File: src/rtl/fifo_wr_ctrl.sv
// Write-side controller of an async FIFO: binary/Gray write pointer,
// full / almost-full / level from the synchronized read pointer, sticky overflow.
module fifo_wr_ctrl #(
    parameter int ADDR_WIDTH     = 3,
    parameter int ALMOST_FULL_TH = 6
) (
    input  logic                  CLK,
    input  logic                  RST,
    input  logic                  W_INC,
    input  logic [ADDR_WIDTH:0]   WQ2_RPTR,
    input  logic                  OVF_CLR,
    output logic                  W_EN,
    output logic [ADDR_WIDTH-1:0] W_ADDR,
    output logic [ADDR_WIDTH:0]   WPTR_GRAY,
    output logic                  W_FULL,
    output logic                  W_ALMOST_FULL,
    output logic [ADDR_WIDTH:0]   W_LEVEL,
    output logic                  W_OVERFLOW
);

    localparam logic [ADDR_WIDTH:0] AF_TH = (ADDR_WIDTH+1)'(ALMOST_FULL_TH);

    logic [ADDR_WIDTH:0] wbin_q, wbin_d;
    logic [ADDR_WIDTH:0] gray_q, gray_d;
    logic [ADDR_WIDTH:0] level_q, level_d;
    logic [ADDR_WIDTH:0] rbin;
    logic [ADDR_WIDTH:0] full_cmp;
    logic                full_q, full_d;
    logic                af_q, af_d;
    logic                ovf_q, ovf_d;
    logic                accept;

    assign accept = W_INC & ~full_q & ~RST;

    always_comb begin
        rbin = '0;
        for (int i = 0; i <= ADDR_WIDTH; i++) begin
            rbin[i] = ^(WQ2_RPTR >> i);
        end
    end

    // Full when our next Gray pointer equals the read pointer with its two MSBs flipped.
    assign full_cmp = {~WQ2_RPTR[ADDR_WIDTH:ADDR_WIDTH-1],
                       WQ2_RPTR[ADDR_WIDTH-2:0]};

    always_comb begin
        wbin_d  = wbin_q + {{ADDR_WIDTH{1'b0}}, accept};
        gray_d  = wbin_d ^ (wbin_d >> 1);
        full_d  = (gray_d == full_cmp);
        level_d = wbin_d - rbin;
        af_d    = (level_d >= AF_TH);
        ovf_d   = ovf_q;
        if (OVF_CLR) ovf_d = 1'b0;
        if (W_INC && full_q) ovf_d = 1'b1;
    end

    always_ff @(posedge CLK) begin
        if (RST) begin
            wbin_q  <= '0;
            gray_q  <= '0;
            full_q  <= 1'b0;
            af_q    <= 1'b0;
            level_q <= '0;
            ovf_q   <= 1'b0;
        end else begin
            wbin_q  <= wbin_d;
            gray_q  <= gray_d;
            full_q  <= full_d;
            af_q    <= af_d;
            level_q <= level_d;
            ovf_q   <= ovf_d;
        end
    end

    assign W_EN          = accept;
    assign W_ADDR        = wbin_q[ADDR_WIDTH-1:0];
    assign WPTR_GRAY     = gray_q;
    assign W_FULL        = full_q;
    assign W_ALMOST_FULL = af_q;
    assign W_LEVEL       = level_q;
    assign W_OVERFLOW    = ovf_q;

endmodule
File: config.mk
export PLATFORM = asap7
export DESIGN_NAME = fifo_wr_ctrl
export DESIGN_NICKNAME = d
export VERILOG_FILES = /design/src/rtl/fifo_wr_ctrl.sv
export SDC_FILE = /design/constraint.sdc
export NUM_CORES = 1
export LEC_CHECK = 0
export BUFFER_PORTS_ARGS = -buffer_cell BUFx2_ASAP7_75t_R
export CORE_MARGIN = 1
export CORE_UTILIZATION = 50
export CORNER = TC
export DETAILED_ROUTE_END_ITERATION = 6
export PLACE_DENSITY_LB_ADDON = 0.3
export RECOVER_POWER = 25
export SLEW_MARGIN = 20
export SYNTH_ARGS = -nofsm -noshare
export SYNTH_HDL_FRONTEND = slang
export SYNTH_SLANG_ARGS = --single-unit
File: constraint.sdc
# times in ps, capacitances in fF
create_clock -name CLK -period 390 [get_ports CLK]
set_clock_uncertainty 10 [all_clocks]
set_input_delay 19.5 -clock CLK [delete_from_list [all_inputs] [get_ports CLK]]
set_output_delay 19.5 -clock CLK [all_outputs]
set_load 1 [all_outputs]
# After elaboration in Yosys (flattened, before gate mapping)
# Index checks and enable logic that the tools add are counted.
[op_classes]
eq_ne = 1
reduce_logical = 6
bitwise = 6
n_mux = 2
n_addsub = 2
magnitude_cmp = 1
[op_table]
columns = ["operator", "count"]
rows = [
  ["$reduce_xor 4->1", 4],
  ["$add 4x1->4", 1],
  ["$eq 4x4->1", 1],
  ["$ge 4x3->1 const B", 1],
  ["$sub 4x4->4", 1],
  ["$xor 4x3->4", 1],
  ["$and 1x1->1", 2],
  ["$mux 1", 2],
  ["$not 1->1", 2],
  ["$not 2->2", 1],
  ["$reduce_bool 2->1", 1],
  ["$logic_and 1x1->1", 1],
]
[word_totals]
word_cells = 24
output_inout_bits = 15
register_bits = 15
inputBits = 8

# Logic depth before layout (Yosys ltp)
# Gate-level depths: netlist of run 1.
[depth]
ltp_word = 6
ltp_mapped = 10
mapped_depth_nobuf = 9

# Least setup slack after synthesis of run 1
# No wires, ideal clock.
[synth_timing]
path_kind = "reg-to-reg"
start = "register full_q (netlist: W_FULL)"
end = "register af_q (netlist: W_ALMOST_FULL)"
setup_ps = 20.8
setup_slack_ps = 46.0
path_stages_with_launch = 11
synth_period_minus_slack_ps = 344.0
path_buffers = 1
arrival_time_ps = 313.2
required_time_ps = 359.2
path_cell_list = "DFFHQNx1 > NAND2x1 > NOR2x1 > XNOR2x2 > OR2x2 > BUFx6f > FAx1 > FAx1 > XNOR2x2 > XNOR2x1 > OAI21x1"
[synth_via]
elab_chain_len = 6
[synth_lines]
columns = ["item", "line_no", "source"]
rows = [
  ["from (decl)", "28", "logic full_q, full_d;"],
  ["from (signal assigned)", "68", "full_q <= full_d;"],
  ["$not 1->1", "33", "assign accept = W_INC & ~full_q & ~RST;"],
  ["$and 1x1->1 (2 in a row)", "33", ""],
  ["via W_EN", "12", "output logic W_EN,"],
  ["$add 4x1->4", "47", "wbin_d = wbin_q + {{ADDR_WIDTH{1'b0}}, accept};"],
  ["$sub 4x4->4", "50", "level_d = wbin_d - rbin;"],
  ["$ge 4x3->1", "51", "af_d = (level_d >= AF_TH);"],
  ["to (signal assigned)", "62", "af_q <= 1'b0;"],
  ["to (signal assigned)", "69", "af_q <= af_d;"],
  ["to (decl)", "29", "logic af_q, af_d;"],
]
# The timed path passes the listed nets, and every way through them passes these cells.
# A chain may end at the register's enable or synchronous reset.

# Worst setup path in the final report of run 1
[layout_timing]
start = "register full_q (netlist: W_FULL)"
end = "register af_q (netlist: W_ALMOST_FULL)"
[layout_via]
elab_chain_len = 6
[layout_lines]
columns = ["item", "line_no"]
rows = [
  ["$not 1->1", "33"],
  ["$and 1x1->1 (2 in a row)", "33"],
  ["$add 4x1->4", "47"],
  ["$sub 4x4->4", "50"],
  ["$ge 4x3->1", "51"],
]
# No other way between the ends.

==> reports/metrics.csv, run 1 <==
stage,metric,value,unit
synthesis,synthesis.area_per_instance,0.141,sq um
cts,cts-root-to-sink-buffers,2,
power,power_per_cell_area,7940,mW/mm^2
status,run_status,"complete, no violations",
synthesis,yosys_register_bits,14,
drt,route.detailed.drc,0,
synthesis,synth.cells.most_frequent,"16 x INVx1_ASAP7_75t_R, 14 x DFFHQNx1_ASAP7_75t_R, 9 x NOR2x1_ASAP7_75t_R, 9 x XNOR2x2_ASAP7_75t_R, 7 x AND2x2_ASAP7_75t_R",
power,power_switching_share,28.0,%
grt,globalRoute.totalOverflow,0,
synthesis,seq_area_frac_synth,36.3,%
finish,antenna_cells,0,
power,leakagePower,11.4,nW
worst_hold_path,hold_path_class,in2reg,
place,placement.io_buffers,22,
drt,detailroute.via_count,665,
cts,post_cts.repair.setup_buffers,0,
power,vdd_drop_max,2.53,mV
cts,clkSlewWorstSetupHoldPaths,26,ps
die,core-area,21.6,sq um
worst_setup_path,rrSetupSlack,47,ps
cts,cts_h_tree_lvls,1,
sta,worst_slew_pin_tran,68.0,ps
synthesis,synth.yosys.warnings,1,
power,power.combinational.fraction,29.9,%
worst_setup_path,startpoint_type,flip-flop,
finish,final_layout_size_suffix_gt1_share,50.0,%
grt,grt_first_pass_wirelength,266,um
worst_setup_path,critPathArrivalTime,365,ps
drt,drt_iter0_markers,6,
worst_hold_path,hold-path-cell-count,4,
cts,ctsRootBufferMaster,BUFx2_ASAP7_75t_R,
power,internal_power,0.0000794,W
die,die_w,6.74,um
sta,post-route-period-util,87.9,%
power,p_sw,0.0000308,W
worst_setup_path,r2r_end,W_ALMOST_FULL,
grt,via_count_of_the_first_global_routing_pass,683,
place,gp_congestion,0.471,
worst_setup_path,critical_path.reg2reg.startpoint,W_FULL,
die,chipHeight,6.74,um
worst_hold_path,worst_min_delay_path_endpoint,W_LEVEL[0],
sta,fin_crit,343,ps
cts,cts_tree,built,
synthesis,adder_and_majority_cell_fraction_of_the_synthesized_area,3.63,%
synthesis,leading_area_contributor_after_synthesis,DFFHQNx1_ASAP7_75t_R,
worst_setup_path,reg2reg_depth,9,
worst_setup_path,endpoint_kind,flip-flop,
worst_setup_path,path_max_fanout,6,
synthesis,ys_types,22,
drt,drt_pre_antenna_iters,2,
place,post-dp-hpwl,130,um
sta,final-setup-viol-count,0,
sta,report.final.slew_viol_count,0,
synthesis,post-synth-top-count-cell,INVx1_ASAP7_75t_R,
power,clock_share_of_power,23.8,%
sta,max_freq,2920,MHz
finish,final_nets,115,
worst_setup_path,crit_required,412,ps
power,seq_pwr_share,46.3,%
flow_run,cap_viol_max_count,0,
die,initial_core_utilization,52.2,%
synthesis,number_of_instances_in_the_synthesized_netlist,80,
drt,average_vias_per_placed_instance,4.82,
power,fin_total_pwr,0.000110,W
synthesis,post_synth_and_or_nand_nor_area_fraction,20.6,%
die,row_count,17,
finish,syn_to_final_growth,23.4,%
worst_hold_path,worst_hold_startpoint,WQ2_RPTR[0],
finish,final_core_utilization,64.4,%
synthesis,synthTopCellsByArea,"DFFHQNx1_ASAP7_75t_R 36%, XNOR2x2_ASAP7_75t_R 13%, NOR2x1_ASAP7_75t_R 7.0%",
drt,route.antenna.remaining_nets,0,
synthesis,async_flop_share,0,%
drt,routed_wirelength,150,um
sta,hold_viol_final,0,
synthesis,netlist.area_leader.share,36.3,%
cts,clkLatencyLatePin,43,ps
synthesis,combinational_family_with_the_most_area_after_synthesis,XOR/XNOR gates,
synthesis,post_synth_xor_area_fraction,23.2,%
synthesis,synth.net_count,90,
grt,gr-usage-all-layers,4.91,%
cts,clock_sink_count,14,
sta,grt_setup_unrepaired,false,
cts,cts_inserted_buffers,3,
synthesis,mappedNetlistArea,11.3,sq um
worst_setup_path,path_class,reg2reg,
synthesis,synth_compound_area_share,6.87,%
synthesis,synth_ff_type,DFFHQNx1_ASAP7_75t_R,
sta,totalNegativeSetupSlack,0,ps
cts,ctsResizeCount,0,
grt,grt_max_degree,11,
die,die_area,45.5,sq um
die,num_io_pins,23,
sta,hold-worst-slack,2.46,ps
drt,detail_route.wl_per_cell,1.09,um
sta,maxSlewHeadroom,78.7,%
==> final cells by class <==
type,instances,area (sq um)
Clock buffer,4,0.335
Fill cell,117,7.67
Inverter,16,0.700
Multi-Input combinational cell,47,6.11
Sequential cell,14,4.08
Tap cell,34,0.991
Timing Repair Buffer,23,1.68
==> critical path: stages, from the launching register on <==
cell and delay (ps):
DFFHQNx1_ASAP7_75t_R 59, NAND2x1_ASAP7_75t_R 36, NOR2x1_ASAP7_75t_R 28, XNOR2x2_ASAP7_75t_R 38, OR2x2_ASAP7_75t_R 25, FAx1_ASAP7_75t_R 23
FAx1_ASAP7_75t_R 30, XNOR2x2_ASAP7_75t_R 43, XNOR2x1_ASAP7_75t_R 25, OAI21x1_ASAP7_75t_R 14
==> flip-flops by register name (all words and copies together) (netlist names) <==
name,count
wbin_q,4
W_ALMOST_FULL,1
W_OVERFLOW,1
WPTR_GRAY,3
W_FULL,1
W_LEVEL,4
==> power groups by stage <==
stage                      clock, W  sequential [W]  combinational (W)
after floorplan                   0       0.0000524          0.0000276
after global placement            0       0.0000528          0.0000328
after detailed placement          0       0.0000529          0.0000331
after CTS                 0.0000270       0.0000510          0.0000334
after global routing      0.0000283       0.0000513          0.0000348
final                     0.0000263       0.0000510          0.0000330
==> cell usage in the layout (no fill, tap or decap), types with 2 or more instances in the layout <==
cell type and n:
INVx1_ASAP7_75t_R 16, XOR2x2_ASAP7_75t_R 4, FAx1_ASAP7_75t_R 2, BUFx2_ASAP7_75t_R 26, NAND2x1_ASAP7_75t_R 3, XNOR2x1_ASAP7_75t_R 2, NOR2x1_ASAP7_75t_R 9, XNOR2x2_ASAP7_75t_R 9
DFFHQNx1_ASAP7_75t_R 14, AND2x2_ASAP7_75t_R 7
==> per-layer routing <==
metal | share of wire [%] | track usage, % | wire, um | up-vias
M1 | - | - | - | 273
M2 | 32 | 8.46 | 48 | 339
M3 | 46 | 9.60 | 69 | 36
M4 | 13 | 2.79 | 19 | 17
M5 | 8.0 | 3.45 | 12 | 0
M6 | 0 | 0 | 0 | 0
M7 | 0 | 0 | 0 | -
==> per-stage QoR <==
step | cell area [sq um] | setup WS (ps) | cells
global placement | 13.5 | 45.6 | 133
detailed placement | 13.5 | 43.9 | 133
finish | 13.9 | 47.1 | 138
global route | 13.9 | 30.5 | 138
floorplan | 11.3 | 46.0 | 80
CTS | 13.9 | 44.1 | 138
==> worst max-delay path by stage <==
stage | depth (start not counted) | from | endpoint | slack (ps)
3_5_place_dp | 9 | W_FULL | W_ALMOST_FULL | 44
3_3_place_gp | 9 | W_FULL | W_ALMOST_FULL | 46
4_1_cts | 9 | W_FULL | W_ALMOST_FULL | 44
5_1_grt | 9 | W_FULL | W_ALMOST_FULL | 30
2_1_floorplan | 10 | W_FULL | W_ALMOST_FULL | 46
6_report | 9 | W_FULL | W_ALMOST_FULL | 47
==> cell families after synthesis <==
family	count (synthesis)
simple gates	23
flops	14
xor+xnor	16
compound gates	6
buf+inv	19
fa+ha+maj	2
==> timing repair <==
item | 4_1_cts | 5_1_grt
hold buffers | 1 | 0
hold endpoints to repair | 6 | 0
setup endpoints to repair | 0 | 0
(Power assumes the default switching activity.)
==> run 2: changes to the inputs <==
--- a/config.mk
+++ b/config.mk
@@ -5,10 +5,12 @@
 export SDC_FILE = /design/constraint.sdc
 export NUM_CORES = 1
 export LEC_CHECK = 0
+export ABC_AREA = 1
 export BUFFER_PORTS_ARGS = -buffer_cell BUFx2_ASAP7_75t_R
 export CORE_MARGIN = 1
 export CORE_UTILIZATION = 50
 export CORNER = TC
+export CTS_BUF_LIST = BUFx16f_ASAP7_75t_R
 export DETAILED_ROUTE_END_ITERATION = 6
 export PLACE_DENSITY_LB_ADDON = 0.3
 export RECOVER_POWER = 25
==> run 2 against run 1 <==
Compared with the run above: cell count up 11%; die area up 9.1%; global-route usage rose by 0.52 points; sequential share of layout area decreased by 3.8 points; first-iteration DRC count shrank 67%; synthesized area up 13%; flip-flop and latch count unchanged; utilization rose by 1.6 points; synthesized cell count increased by 18%; highest routed layer unchanged.
==> reports/metrics.csv, run 2 <==
stage,metric,value,unit,change
cts,cts-root-to-sink-buffers,2,,unchanged
worst_setup_path,endpoint_kind,flip-flop,,
place,gp_congestion,0.467,,-0.91%
grt,gr-usage-all-layers,5.43,%,+0.52 points
synthesis,number_of_instances_in_the_synthesized_netlist,94,,+18%
cts,postCtsHoldBufs,0,,-1
synthesis,async_flop_share,0,%,unchanged
finish,final_nets,129,,+12%
synthesis,netlist.area_leader.share,32.1,%,-4.2 points
cts,post_cts.repair.setup_buffers,0,,unchanged
grt,globalRoute.totalOverflow,0,,unchanged
power,power_per_cell_area,9560,mW/mm^2,+20%
synthesis,leading_area_contributor_after_synthesis,DFFHQNx1_ASAP7_75t_R,,
worst_setup_path,crit_required,409,ps,-4 ps
worst_setup_path,path_class,reg2reg,,
synthesis,synth.net_count,104,,+16%
worst_setup_path,crit_path_cell_chain,NAND2x1 -> NOR3x1 -> NAND2x1 -> AND2x2 -> FAx1 -> FAx1 -> NAND2x1 -> OAI21x1,,
grt,grt_first_pass_wirelength,335,um,+26%
synthesis,ys_types,28,,+27%
sta,post-route-worst-setup-slack,48.3,ps,+1.16 ps
die,die_area,49.6,sq um,+9.1%
cts,cts_h_tree_lvls,1,,unchanged
cts,clock_sink_count,14,,unchanged
cts,clkSlewWorstSetupHoldPaths,9,ps,-18 ps
synthesis,synth.cells.most_frequent,"14 x DFFHQNx1_ASAP7_75t_R, 14 x INVx1_ASAP7_75t_R, 9 x NAND2x1_ASAP7_75t_R",,
finish,most-common-layout-cells,"22 x BUFx2_ASAP7_75t_R, 14 x DFFHQNx1_ASAP7_75t_R, 14 x INVx1_ASAP7_75t_R",,
place,placement.io_buffers,22,,unchanged
die,row_count,18,,+1
place,placed_cells_incl_taps,150,,+13%
sta,max_freq,2930,MHz,+0.34%
sta,post-route-period-util,87.6,%,-0.30 points
grt,grt_max_degree,11,,unchanged
flow_run,cap_viol_max_count,0,,unchanged
drt,drt_pre_antenna_iters,3,,+1
worst_setup_path,critical_path.max_stage_delay,75,ps,+16 ps
worst_setup_path,critical_path.n_buffers_inverters,0,,unchanged
synthesis,synth_ff_type,DFFHQNx1_ASAP7_75t_R,,
drt,route.antenna.remaining_nets,0,,unchanged
drt,average_vias_per_placed_instance,4.95,,+2.7%
cts,ctsRootBufferMaster,BUFx16f_ASAP7_75t_R,,
sta,final-setup-viol-count,0,,unchanged
worst_setup_path,critPathArrivalTime,360,ps,-5 ps
grt,via_count_of_the_first_global_routing_pass,803,,+18%
sta,maxSlewHeadroom,78.9,%,+0.20 points
worst_hold_path,hold_path_class,in2reg,,
synthesis,seq_area_frac_synth,32.1,%,-4.2 points
die,num_io_pins,23,,unchanged
sta,grt_setup_unrepaired,false,,
finish,finalNonFillerCells,153,,+11%
synthesis,mappedNetlistArea,12.7,sq um,+13%
die,core-area,24.1,sq um,+12%
status,run_status,"complete, no violations",,
synthesis,synth.yosys.warnings,1,,unchanged
synthesis,yosys_register_bits,14,,unchanged
sta,fin_crit,342,ps,-1.16 ps
cts,ctsResizeCount,0,,unchanged
power,vdd_drop_max,4.38,mV,+73%
cts,cts_inserted_buffers,3,,unchanged
die,initial_core_utilization,52.7,%,+0.52 points
cts,clkLatencyLatePin,35,ps,-8 ps
worst_setup_path,slowest_cell_on_crit_path,FAx1_ASAP7_75t_R,,
drt,drt_iter0_markers,2,,-4
worst_setup_path,startpoint_type,flip-flop,,
power,leakagePower,13.5,nW,+18%
drt,detail_route.wl_per_cell,1.22,um,+12%
worst_setup_path,crit_top_cell,NAND2x1_ASAP7_75t_R,,
die,die_w,7.05,um,+4.5%
cts,cts_tree,built,,
finish,final_layout_size_suffix_gt1_share,40.2,%,-9.8 points
die,chipHeight,7.05,um,+4.5%
sta,hold_viol_final,0,,unchanged
finish,final_common_cell,BUFx2_ASAP7_75t_R,,
worst_setup_path,path_max_fanout,4,,-2
sta,report.final.slew_viol_count,0,,unchanged
worst_setup_path,worst_path_dominant_cell_family,simple AND/OR/NAND/NOR gates,,
drt,routed_wirelength,187,um,+25%
synthesis,synthesis.area_per_instance,0.135,sq um,-3.8%
drt,route.detailed.drc,0,,unchanged
finish,antenna_cells,0,,unchanged
drt,detailroute.via_count,757,,+14%
place,place_ws,57.0,ps,+13.0 ps
sta,worst_slew_pin_tran,67.4,ps,-0.639 ps
finish,syn_to_final_growth,25.2,%,
sta,totalNegativeSetupSlack,0,ps,unchanged
place,post-dp-hpwl,154,um,+18%
synthesis,synthTopCellsByArea,"DFFHQNx1_ASAP7_75t_R 32%, NAND3x1_ASAP7_75t_R 6.3%, NAND2x1_ASAP7_75t_R 6.2%",,
==> run 2: cell types whose count changed after synthesis, moves of 3 or more <==
cell	change
INVx2_ASAP7_75t_R	+3
OAI21x1_ASAP7_75t_R	+3
AND3x1_ASAP7_75t_R	+4
NAND3x1_ASAP7_75t_R	+5
AO21x1_ASAP7_75t_R	+3
NOR2x1_ASAP7_75t_R	-3
NAND2x1_ASAP7_75t_R	+6
XNOR2x2_ASAP7_75t_R	-9
==> run 2: area by class of cell <==
class | instances | area (sq um)
Clock buffer | 3 | 0.962
Fill cell | 144 | 8.21
Inverter | 19 | 1.02
Multi-Input combinational cell | 59 | 7.22
Sequential cell | 14 | 4.08
Tap cell | 36 | 1.05
Timing Repair Buffer | 22 | 1.60
==> run 2: routing by layer <==
metal | routed length (um) | global-route usage [%] | share of wire [%]
M2 | 67 | 9.98 | 36
M3 | 96 | 11.4 | 51
M4 | 13 | 2.50 | 7.0
M5 | 9 | 2.73 | 4.8
M6 | 0 | 0 | 0
M7 | 0 | 0 | 0
==> run 2: cell families after synthesis <==
logic type	count (synthesis)	synth area share, %
compound gates	12	9.97
xor+xnor	5	6.64
simple gates	40	36.9
flops	14	32.1
fa+ha+maj	2	3.21
buf+inv	21	11.2
==> run 2: worst paths after layout <==
| path | cells after the start | endpoint | from | slack (ps) |
|---|---|---|---|---|
| max | 8 | W_ALMOST_FULL | W_FULL | 48 |
| min | 2 | W_LEVEL[0] | RST | 7 |
| max reg2reg | 8 | W_ALMOST_FULL | W_FULL | 48 |
| min reg2reg | 2 | wbin_q[3] | wbin_q[2] | 74 |
==> run 2: power by group <==
part	switching (W)	internal, W	total [W]
clock	0.0000174	0.0000531	0.0000706
sequential	0.00000182	0.0000491	0.0000509
combinational	0.0000164	0.0000145	0.0000308
==> run 2: metrics by stage <==
step / util, % / power, W / hold slack [ps] / cell area (sq um)
2_1_floorplan: - / 0.0000770 / 21.7 / 12.7
3_3_place_gp: 62.0 / 0.0000823 / 43.6 / 15.0
3_5_place_dp: 62.0 / 0.0000824 / 44.1 / 15.0
4_1_cts: 66.0 / 0.000153 / 6.63 / 15.9
5_1_grt: 66.0 / 0.000156 / 8.58 / 15.9
6_report: 66.0 / 0.000152 / 6.75 / 15.9
==> run 3: changes to the inputs <==
==> constraint.sdc (replaced) <==
# times in ps, capacitances in fF
create_clock -name CLK -period 390 [get_ports CLK]
set_clock_uncertainty 10 [all_clocks]
set_input_delay 97.5 -clock CLK [delete_from_list [all_inputs] [get_ports CLK]]
set_output_delay 97.5 -clock CLK [all_outputs]
set_load 1 [all_outputs]
==> run 3 against run 2 <==
Compared with the run above: critical path depth up 1; first-iteration DRC count rose to 3.0 times the previous value; global-route usage is 0.13 points higher; clock power down 0.6%; sequential power about the same; register-to-register slack gained 4 ps; sequential share of layout area is 0.71 points lower; largest cell class unchanged; largest power group unchanged.
==> reports/metrics.csv, run 3 (synthesized netlist as in run 2, its figures left out) <==
stage,metric,value,unit,change
place,placed_cells_incl_taps,156,,+4.0%
sta,worst_slew_pin_tran,65.1,ps,-2.29 ps
worst_setup_path,crit_top_cell,FAx1_ASAP7_75t_R,,
power,clock_share_of_power,45.8,%,-0.5 points
sta,grt_setup_unrepaired,false,,
drt,m2_length,71,um,+6.0%
die,core-area,24.1,sq um,unchanged
cts,cts_h_tree_lvls,1,,unchanged
finish,final_nets,135,,+4.7%
flow_run,cap_viol_max_count,0,,unchanged
sta,post-route-period-util,92.4,%,+4.8 points
worst_setup_path,critPathArrivalTime,379,ps,+18 ps
finish,antenna_cells,0,,unchanged
cts,clock_sink_count,14,,unchanged
cts,postCtsHoldBufs,0,,unchanged
sta,max_freq,2770,MHz,-5.2%
worst_setup_path,startpoint_type,input pin,,
worst_hold_path,hold_path_class,reg2reg,,
grt,gr-usage-all-layers,5.55,%,+0.13 points
cts,cts-root-to-sink-buffers,2,,unchanged
worst_setup_path,crit_path_cell_chain,BUFx2 -> XOR2x2 -> XNOR2x1 -> XOR2x1 -> OR2x2 -> FAx1 -> FAx1 -> NAND2x1 -> OAI21x1,,
finish,final_core_utilization,67.9,%,+1.9 points
finish,final_layout_size_suffix_gt1_share,43.1,%,+2.9 points
die,chipHeight,7.05,um,unchanged
power,power_per_cell_area,9350,mW/mm^2,-2.2%
drt,wl_m3,97,um,+1.0%
power,leakagePower,14.1,nW,+4.5%
finish,syn_to_final_growth,28.8,%,
drt,dr_wl_m4,14,um,+7.7%
drt,drt_iter0_markers,6,,+4
drt,average_vias_per_placed_instance,4.97,,+0.42%
cts,cts_inserted_buffers,3,,unchanged
sta,maxSlewHeadroom,79.7,%,+0.71 points
power,power_switching_share,23.1,%,-0.29 points
worst_setup_path,endpoint_kind,flip-flop,,
die,initial_core_utilization,52.7,%,unchanged
status,run_status,"complete, no violations",,
sta,hold_viol_final,0,,unchanged
place,gp_congestion,0.464,,-0.62%
sta,final-setup-viol-count,0,,unchanged
place,placement.io_buffers,22,,unchanged
cts,clkSlewWorstSetupHoldPaths,8,ps,about the same
worst_setup_path,crit_required,408,ps,about the same
sta,report.final.slew_viol_count,0,,unchanged
grt,via_count_of_the_first_global_routing_pass,869,,+8.2%
cts,ctsRootBufferMaster,BUFx16f_ASAP7_75t_R,,
cts,clkLatencyLatePin,35,ps,about the same
grt,grt_max_degree,10,,-1
drt,detailroute.via_count,790,,+4.4%
worst_setup_path,path_class,in2reg,,
drt,routed_wirelength,197,um,+5.3%
worst_setup_path,worst_path_dominant_cell_family,adder cells,,
power,vdd_drop_max,5.65,mV,+29%
drt,drt_pre_antenna_iters,2,,-1
sta,fin_crit,361,ps,+18.8 ps
power,p_sw,0.0000354,W,-0.68%
power,power.combinational.fraction,21.0,%,+0.7 points
worst_setup_path,critical_path.n_buffers_inverters,1,,+1
die,num_io_pins,23,,unchanged
cts,ctsResizeCount,0,,unchanged
drt,route.detailed.drc,0,,unchanged
die,die_area,49.6,sq um,unchanged
power,internal_power,0.000118,W,+0.96%
power,seq_pwr_share,33.2,%,-0.2 points
grt,globalRoute.totalOverflow,0,,unchanged
worst_setup_path,slowest_cell_on_crit_path,FAx1_ASAP7_75t_R,,
die,die_w,7.05,um,unchanged
worst_setup_path,critical_path.max_stage_delay,70,ps,-5 ps
finish,finalNonFillerCells,159,,+3.9%
place,post-dp-hpwl,171,um,+11%
finish,final_common_cell,BUFx2_ASAP7_75t_R,,
grt,grt_first_pass_wirelength,350,um,+4.5%
drt,route.antenna.remaining_nets,0,,unchanged
cts,post_cts.repair.setup_buffers,0,,unchanged
worst_setup_path,path_max_fanout,2,,-2
drt,detail_route.wl_per_cell,1.24,um,+1.4%
finish,most-common-layout-cells,"23 x BUFx2_ASAP7_75t_R, 14 x DFFHQNx1_ASAP7_75t_R, 14 x INVx1_ASAP7_75t_R",,
die,row_count,18,,unchanged
cts,cts_tree,built,,
run 3: cell types whose count changed in the layout (fill, tap and decap cells not counted):
cell,change
AND2x4_ASAP7_75t_R,-1
BUFx3_ASAP7_75t_R,+5
BUFx2_ASAP7_75t_R,+1
AND2x2_ASAP7_75t_R,+1
run 3: worst paths after layout:
check / cells after the start / from / to / slack, ps
max reg2reg: 8 / W_FULL / W_ALMOST_FULL / 52
min reg2reg: 2 / wbin_q[2] / wbin_q[3] / 75
max: 9 / WQ2_RPTR[2] / W_ALMOST_FULL / 29
min: 2 / wbin_q[2] / wbin_q[3] / 75
run 3: power by group through the flow:
| stage | clock (W) | combinational, W | sequential (W) |
|---|---|---|---|
| finish | 0.0000702 | 0.0000322 | 0.0000508 |
| global route | 0.0000721 | 0.0000340 | 0.0000510 |
| CTS | 0.0000708 | 0.0000329 | 0.0000509 |
| detailed placement | 0 | 0.0000327 | 0.0000517 |
| global placement | 0 | 0.0000323 | 0.0000517 |
| floorplan | 0 | 0.0000254 | 0.0000516 |
run 3: worst min-delay path: cells and delay by family (launching register included):
kind / cells / cell delay, ps
DFF: 1 / 61
and+or+nand+nor: 1 / 19
AOI/OAI and AO/OA: 1 / 16
run 3: cell type report:
class / instances / area, sq um
multi-input combinational: 59 / 7.16
fill: 133 / 7.76
tap: 36 / 1.05
sequential: 14 / 4.08
clock buffer: 3 / 0.962
timing repair buffer: 28 / 2.11
inverter: 19 / 1.02
run 3: per-stage QoR:
| step | worst slack [ps] | hold WS, ps | setup TNS [ps] | instance area, sq um | total power, W |
|---|---|---|---|---|---|
| CTS | 26.6 | 75.6 | 0 | 16.5 | 0.000155 |
| finish | 29.5 | 74.8 | 0 | 16.4 | 0.000153 |
| detailed placement | -0.171 | 75.8 | -0.171 | 15.5 | 0.0000844 |
| global placement | 3.75 | 73.7 | 0 | 15.5 | 0.0000840 |
| global route | 14.0 | 79.8 | 0 | 16.4 | 0.000157 |
| floorplan | 9.81 | 69.4 | 0 | 12.7 | 0.0000770 |
run 3: routing by layer:
layer	global-route usage (%)	part of all wire (%)
M2	10.7	36
M6	0	0
M7	0	0
M5	3.58	7.1
M4	1.75	7.1
M3	11.2	49
